File: src/rtl/bitsplit_ctrl_if.sv
// Handshake bundle for the bit-splitter sequencer: serial input stream on one
// side, captured even/odd nibbles with valid/ready on the other.
interface bitsplit_ctrl_if #(
  parameter int NIBBLE = 4
);
  logic              din;
  logic              din_valid;
  logic              din_ready;
  logic [NIBBLE-1:0] out_eve;
  logic [NIBBLE-1:0] out_odd;
  logic              out_valid;
  logic              out_ready;

  // master is the sequencer; slave is the upstream/downstream environment.
  modport master (
    input  din, din_valid, out_ready,
    output din_ready, out_eve, out_odd, out_valid
  );

  modport slave (
    output din, din_valid, out_ready,
    input  din_ready, out_eve, out_odd, out_valid
  );
endinterface

File: src/rtl/bitsplit_ctrl.sv
// Sequencer for the even/odd SIPO bit-splitter: steers a 2*NIBBLE-bit serial
// frame into two lanes, captures both nibbles and hands them off downstream.
module bitsplit_ctrl #(
  parameter int NIBBLE = 4,
  parameter int CNT_W  = 8
) (
  input  logic              clk,
  input  logic              reset,
  bitsplit_ctrl_if.master   bus,
  input  logic              start,
  output logic              dataeve,
  output logic              dataodd,
  output logic              outt,
  output logic              sipo_clr,
  input  logic [NIBBLE-1:0] sipo_eve,
  input  logic [NIBBLE-1:0] sipo_odd,
  output logic              busy,
  output logic              err_underrun,
  output logic [CNT_W-1:0]  frame_cnt
);

  localparam int BCW = (2 * NIBBLE > 1) ? $clog2(2 * NIBBLE) : 1;
  localparam logic [BCW-1:0] LAST_BIT = BCW'(2 * NIBBLE - 1);

  typedef enum logic [2:0] {
    S_IDLE,
    S_ARM,
    S_FILL,
    S_SETTLE,
    S_DRAIN
  } state_t;

  state_t         state;
  logic [BCW-1:0] bit_cnt;

  // Both lanes see the raw bit; outt decides which SIPO lane actually shifts.
  assign dataeve = bus.din;
  assign dataodd = bus.din;
  assign busy    = (state != S_IDLE);

  // NOTE: every register here is state, so all assignments are non-blocking;
  // a blocking write would let later statements see the new value mid-edge.
  always_ff @(posedge clk or posedge reset) begin
    if (reset) begin
      state         <= S_IDLE;
      bit_cnt       <= '0;
      outt          <= 1'b0;
      sipo_clr      <= 1'b1;
      bus.din_ready <= 1'b0;
      bus.out_valid <= 1'b0;
      bus.out_eve   <= '0;
      bus.out_odd   <= '0;
      err_underrun  <= 1'b0;
      frame_cnt     <= '0;
    end else begin
      // NOTE: defaulting the strobe low each edge makes it a single-cycle pulse
      // without needing a separate clearing state.
      err_underrun <= 1'b0;

      case (state)
        S_IDLE: begin
          if (start) begin
            state    <= S_ARM;
            sipo_clr <= 1'b0;
            bit_cnt  <= '0;
            outt     <= 1'b0;
          end
        end

        S_ARM: begin
          bit_cnt       <= '0;
          outt          <= 1'b0;
          bus.din_ready <= 1'b1;
          state         <= S_FILL;
        end

        S_FILL: begin
          if (bus.din_valid) begin
            bit_cnt <= bit_cnt + BCW'(1);
            outt    <= ~outt;
            if (bit_cnt == LAST_BIT) begin
              bus.din_ready <= 1'b0;
              state         <= S_SETTLE;
            end
          end else begin
            // Upstream broke the gapless frame: drop it and clear the lanes.
            err_underrun  <= 1'b1;
            sipo_clr      <= 1'b1;
            bus.din_ready <= 1'b0;
            state         <= S_IDLE;
          end
        end

        S_SETTLE: begin
          // The last bit has shifted in by now; capture both lanes.
          bus.out_eve   <= sipo_eve;
          bus.out_odd   <= sipo_odd;
          bus.out_valid <= 1'b1;
          state         <= S_DRAIN;
        end

        S_DRAIN: begin
          if (bus.out_ready) begin
            bus.out_valid <= 1'b0;
            frame_cnt     <= frame_cnt + CNT_W'(1);
            sipo_clr      <= 1'b1;
            state         <= S_IDLE;
          end
        end

        default: begin
          state         <= S_IDLE;
          sipo_clr      <= 1'b1;
          bus.din_ready <= 1'b0;
          bus.out_valid <= 1'b0;
        end
      endcase
    end
  end

endmodule

File: src/flat_wrapper.sv
// flat-port wrapper written by rule: the top's interface ports become plain ports
module bitsplit_ctrl_flat 
#(
  parameter int NIBBLE = 4,
  parameter int CNT_W  = 8
)
  (clk, reset, start, dataeve, dataodd, outt, sipo_clr, sipo_eve, sipo_odd, busy, err_underrun, frame_cnt, bus_din, bus_din_valid, bus_out_ready, bus_din_ready, bus_out_eve, bus_out_odd, bus_out_valid);
  bitsplit_ctrl_if #(.NIBBLE(NIBBLE)) bus_i ();
  input  logic clk;
  input  logic reset;
  input  logic start;
  output logic dataeve;
  output logic dataodd;
  output logic outt;
  output logic sipo_clr;
  input  logic [NIBBLE-1:0] sipo_eve;
  input  logic [NIBBLE-1:0] sipo_odd;
  output logic busy;
  output logic err_underrun;
  output logic [CNT_W-1:0] frame_cnt;
  input wire logic [$bits(bus_i.din)-1:0] bus_din;
  input wire logic [$bits(bus_i.din_valid)-1:0] bus_din_valid;
  input wire logic [$bits(bus_i.out_ready)-1:0] bus_out_ready;
  output wire logic [$bits(bus_i.din_ready)-1:0] bus_din_ready;
  output wire logic [$bits(bus_i.out_eve)-1:0] bus_out_eve;
  output wire logic [$bits(bus_i.out_odd)-1:0] bus_out_odd;
  output wire logic [$bits(bus_i.out_valid)-1:0] bus_out_valid;
  assign bus_i.din = bus_din;
  assign bus_i.din_valid = bus_din_valid;
  assign bus_i.out_ready = bus_out_ready;
  assign bus_din_ready = bus_i.din_ready;
  assign bus_out_eve = bus_i.out_eve;
  assign bus_out_odd = bus_i.out_odd;
  assign bus_out_valid = bus_i.out_valid;
  bitsplit_ctrl #(.NIBBLE(NIBBLE), .CNT_W(CNT_W)) u_core (.clk(clk), .reset(reset), .bus(bus_i), .start(start), .dataeve(dataeve), .dataodd(dataodd), .outt(outt), .sipo_clr(sipo_clr), .sipo_eve(sipo_eve), .sipo_odd(sipo_odd), .busy(busy), .err_underrun(err_underrun), .frame_cnt(frame_cnt));
endmodule
File: config.mk
export PLATFORM = asap7
export DESIGN_NAME = bitsplit_ctrl_flat
export DESIGN_NICKNAME = d
export VERILOG_FILES = /design/src/rtl/bitsplit_ctrl_if.sv /design/src/rtl/bitsplit_ctrl.sv /design/src/flat_wrapper.sv
export SDC_FILE = /design/constraint.sdc
export NUM_CORES = 1
export LEC_CHECK = 0
export BUFFER_PORTS_ARGS = -buffer_cell BUFx2_ASAP7_75t_R
export CAP_MARGIN = 20
export CORE_AREA = 1 1 7.2 7.4
export CORNER = BC
export DETAILED_ROUTE_END_ITERATION = 10
export DIE_AREA = 0 0 8.2 8.4
export PLACE_DENSITY = 0.77
export SLEW_MARGIN = 20
export SYNTH_ARGS = -nofsm -noshare
export SYNTH_HDL_FRONTEND = slang
export SYNTH_SLANG_ARGS = --single-unit
File: constraint.sdc
# times in ps, capacitances in fF
create_clock -name clk -period 220 [get_ports clk]
set_input_delay 33 -clock clk [delete_from_list [all_inputs] [get_ports clk]]
set_output_delay 33 -clock clk [all_outputs]
set_load 10 [all_outputs]
==> summary.txt <==
STA
  • Final period utilization: about nine tenths
  • Worst slew margin: between 60% and 70%
  • Least-Margin Pin Slew: 101 ps
  • Final Max Tran Viols: 0
  • Minimum clock period after layout: between 150 and 200 ps
  • Final setup vio count: 0
  • RSZ-0062 raised after global routing: false
  • Setup WS post-layout: roughly 26 ps
  • Final Hold Viols: 0
  • Peak Freq: roughly 5200 MHz
  • Setup TNS Final: 0 ps
  • Clk_skew: 3.57 ps
  • Hold_ws: about 7.4 ps

Power
  • Sequential Power Share: 34.1%
  • P_leak: around 11 nW
  • Peak VDD IR: just under 0.01 V
  • Final Power: 0.00107 W
  • Combinational share of power: between 50 and 60%
  • Power Internal: approximately 0.00054 W
  • P_sw: around 0.00054 W
  • Clock power share: 7.2%
  • Net Sw Frac: between 40 and 50%
  • PwrDens: roughly 44000 nW/um2

Floorplanning
  • Die extent in x: approximately 8.2 um
  • Core region area: approximately 38 um2
  • Chip height: ~8.4 um
  • # IOs: 38
  • Initial Util: ~50%
  • Rows: 23
  • Die ar.: 68.9 um2

Route
  • DR iter-0 viols: 23
  • Routed Antenna Nets: 0
  • Residual DRC count: 0
  • Avg WL per Cell: roughly 1.4 um
  • M3 Wirelength: about 170 um
  • Vias per std cell: 5.53
  • M2 WL: between 100 and 150 um
  • Routed M4 length: approximately 26 um
  • Final WL: ~340 um
  • Via count: roughly 1300
  • DR pass1 iterations: 3

Layout
  • Layout fillers: about 200
  • Share of layout cells above drive strength 1: ~34%
  • Reg area: approximately 10 um2
  • Antenna fix cells: 0
  • Multi-input logic area: about 7.4 um2
  • Synth-to-Final Area Change: 25.1%
  • Nets: 213

Worst setup path
  • CP max FO: 15
  • Crit Path Category: flip-flop to output port
  • Worst Path Arrival: 161 ps
  • Critical Path, Cell by Cell: BUFx3 > AND3x1 > INVx1 > BUFx2
  • WP buf/inv: 3
  • Worst Setup End Kind: output port
  • Delay-heaviest family, CP: buffers and inverters
  • Slowest cell delay on critical path: between 40 and 50 ps
  • Worst path required time: approximately 190 ps
  • Type of origin of the critical path: flip-flop
  • Crit-path slowest cell: DFFASRHQNx1

Synthesis
  • Avg Cell Area, Syn: 0.144 um2
  • Post-synth ARST share: 100%
  • Cells after synthesis: ~140
  • Sequential fraction of the synthesis area: ~52%
  • Largest family of logic cells by synthesized area: simple AND/OR/NAND/NOR gates
  • Mapped cell area: a little under 20 um2
  • Post-synthesis register bit count: 27
  • Compound-Gate Fraction of Synth Area: 13.7%
  • Adder-cell share of the synthesized area: 0%
  • Top cells by area, synth: DFFASRHQNx1, INVx1, OA21x2
  • Top_reg_cell synth: DFFASRHQNx1
  • Simple-gate share of the synthesized area: about 18%
  • Count of cell types in the netlist: 23
  • Post-synth top area cell: DFFASRHQNx1
  • Xor-xnor portion of the synthesized cell area: 5.85%
  • Warnings, synthesis: 1
  • Synth top area share: 52.0%

Place
  • Port buffer count: 34
  • Gpl congestion: 0.507
  • HPWL after DPL: roughly 260 um
  • Pre-CTS WS: between 30 and 40 ps

CTS
  • Max Root-Sink Buffers: 2
  • Sink Count: 27
  • Post-CTS resize count: 0
  • Cts hold-fix bufs: 0
  • CTS tree: done
  • Cts bufs inserted: 3
  • Clock transition at path regs: 32 ps
  • Clock root buffer: BUFx2
  • Clock latency on the worst-skew pair: 37 ps
  • Setup bufs post-CTS: 0
  • CTS H-tree lvls: 1

Global route
  • Largest net degree at the start of global routing: 17
  • First-pass GRT wire length: 584 um
  • Number of global-route vias before repair: about 1300
  • Congestion Overflow GR: 0
  • Gr usage total: under 10%

Hold path
  • Worst Hold Class: input port to flip-flop

Outcome
  • Status: complete, no violations

Flow run
  • Max-Cap Viols: 0
## registers in the layout, summed over array words and instances (netlist names)
register              cells
u_core.state              3
u_core.err_underrun       1
u_core.bit_cnt            3
u_core.bus.out_odd        4
u_core.outt               1
u_core.bus.din_ready      1
u_core.frame_cnt          8
u_core.sipo_clr           1
u_core.bus.out_eve        4
u_core.bus.out_valid      1
## kinds of logic (layout without fill, tap and decap cells)
logic type | Yosys count | count (layout)
flops | 27 | 27
simple gates | 38 | 38
compound gates | 25 | 25
buf+inv | 39 | 74
other cells | 1 | 27
xor+xnor | 7 | 7
## placed cells by master, fill, tap and decap left out, drive strengths merged
cell type / n
TIEHI: 27
OAI21: 2
AO21: 5
AND2: 6
AO221: 3
AND4: 3
BUF: 42
OA211: 2
XNOR2: 7
INV: 32
NOR2: 3
OR3: 7
OR5: 2
OR4: 2
AO32: 1
DFFASRHQN: 27
NAND2: 10
OA21: 11
AOI21: 1
AND3: 5
## layout make-up
cell class | count | area share, %
multi-input cells | 70 | 29.9
flip-flops and latches | 27 | 41.5
well taps | 46 | 5.44
repair buffers | 38 | 11.5
tie cells | 27 | 4.79
inverters | 32 | 5.68
clock buffers | 4 | 1.18
## layer usage
metal | global-route usage [%] | part of all wire (%)
M7 | 0 | 0
M6 | 0 | 0
M5 | 2.39 | 4.1
M4 | 1.98 | 7.7
M3 | 12.8 | 49
M2 | 14.9 | 38
## power groups by stage
stage          combinational, W  sequential (W)  clock [W]
2_1_floorplan          0.000542        0.000358          0
3_3_place_gp           0.000626        0.000369          0
3_5_place_dp           0.000632        0.000373          0
4_1_cts                0.000633        0.000367  0.0000788
5_1_grt                0.000652        0.000373  0.0000833
6_report               0.000630        0.000367  0.0000773
## through the flow
stage	util [%]	cell area (um2)	std cells
6_report	64.5	24.6	244
5_1_grt	64.5	24.6	244
4_1_cts	64.5	24.6	244
3_5_place_dp	63.7	24.3	240
3_3_place_gp	63.7	24.3	240
2_1_floorplan	-	20.8	163
## Yosys cell counts (2+ instances only)
library cell / count
INVx1: 32
DFFASRHQNx1: 27
OA21x2: 11
NAND2x1: 9
OR3x1: 7
AND2x2: 6
AND3x1: 5
AO21x1: 5
BUFx2: 5
XNOR2x2: 5
AND4x1: 3
AO221x1: 3
NOR2x1: 3
BUFx6f: 2
OA211x2: 2
OAI21x1: 2
OR4x1: 2
OR5x1: 2
XNOR2x1: 2
## final timing paths
path,startpoint,slack [ps],cells past startpoint,endpoint
worst min-delay path,sipo_odd[1],7,2,u_core.bus.out_odd[1]
worst max register to register,u_core.state[0],34,4,u_core.frame_cnt[6]
worst max-delay path,u_core.state[2],26,4,busy
min in group asynchronous,reset,10,2,u_core.bus.out_odd[1]
max in group asynchronous,reset,151,3,u_core.frame_cnt[2]
worst min register to register,u_core.frame_cnt[6],48,2,u_core.frame_cnt[6]
Power figures use the tool's default switching activity.
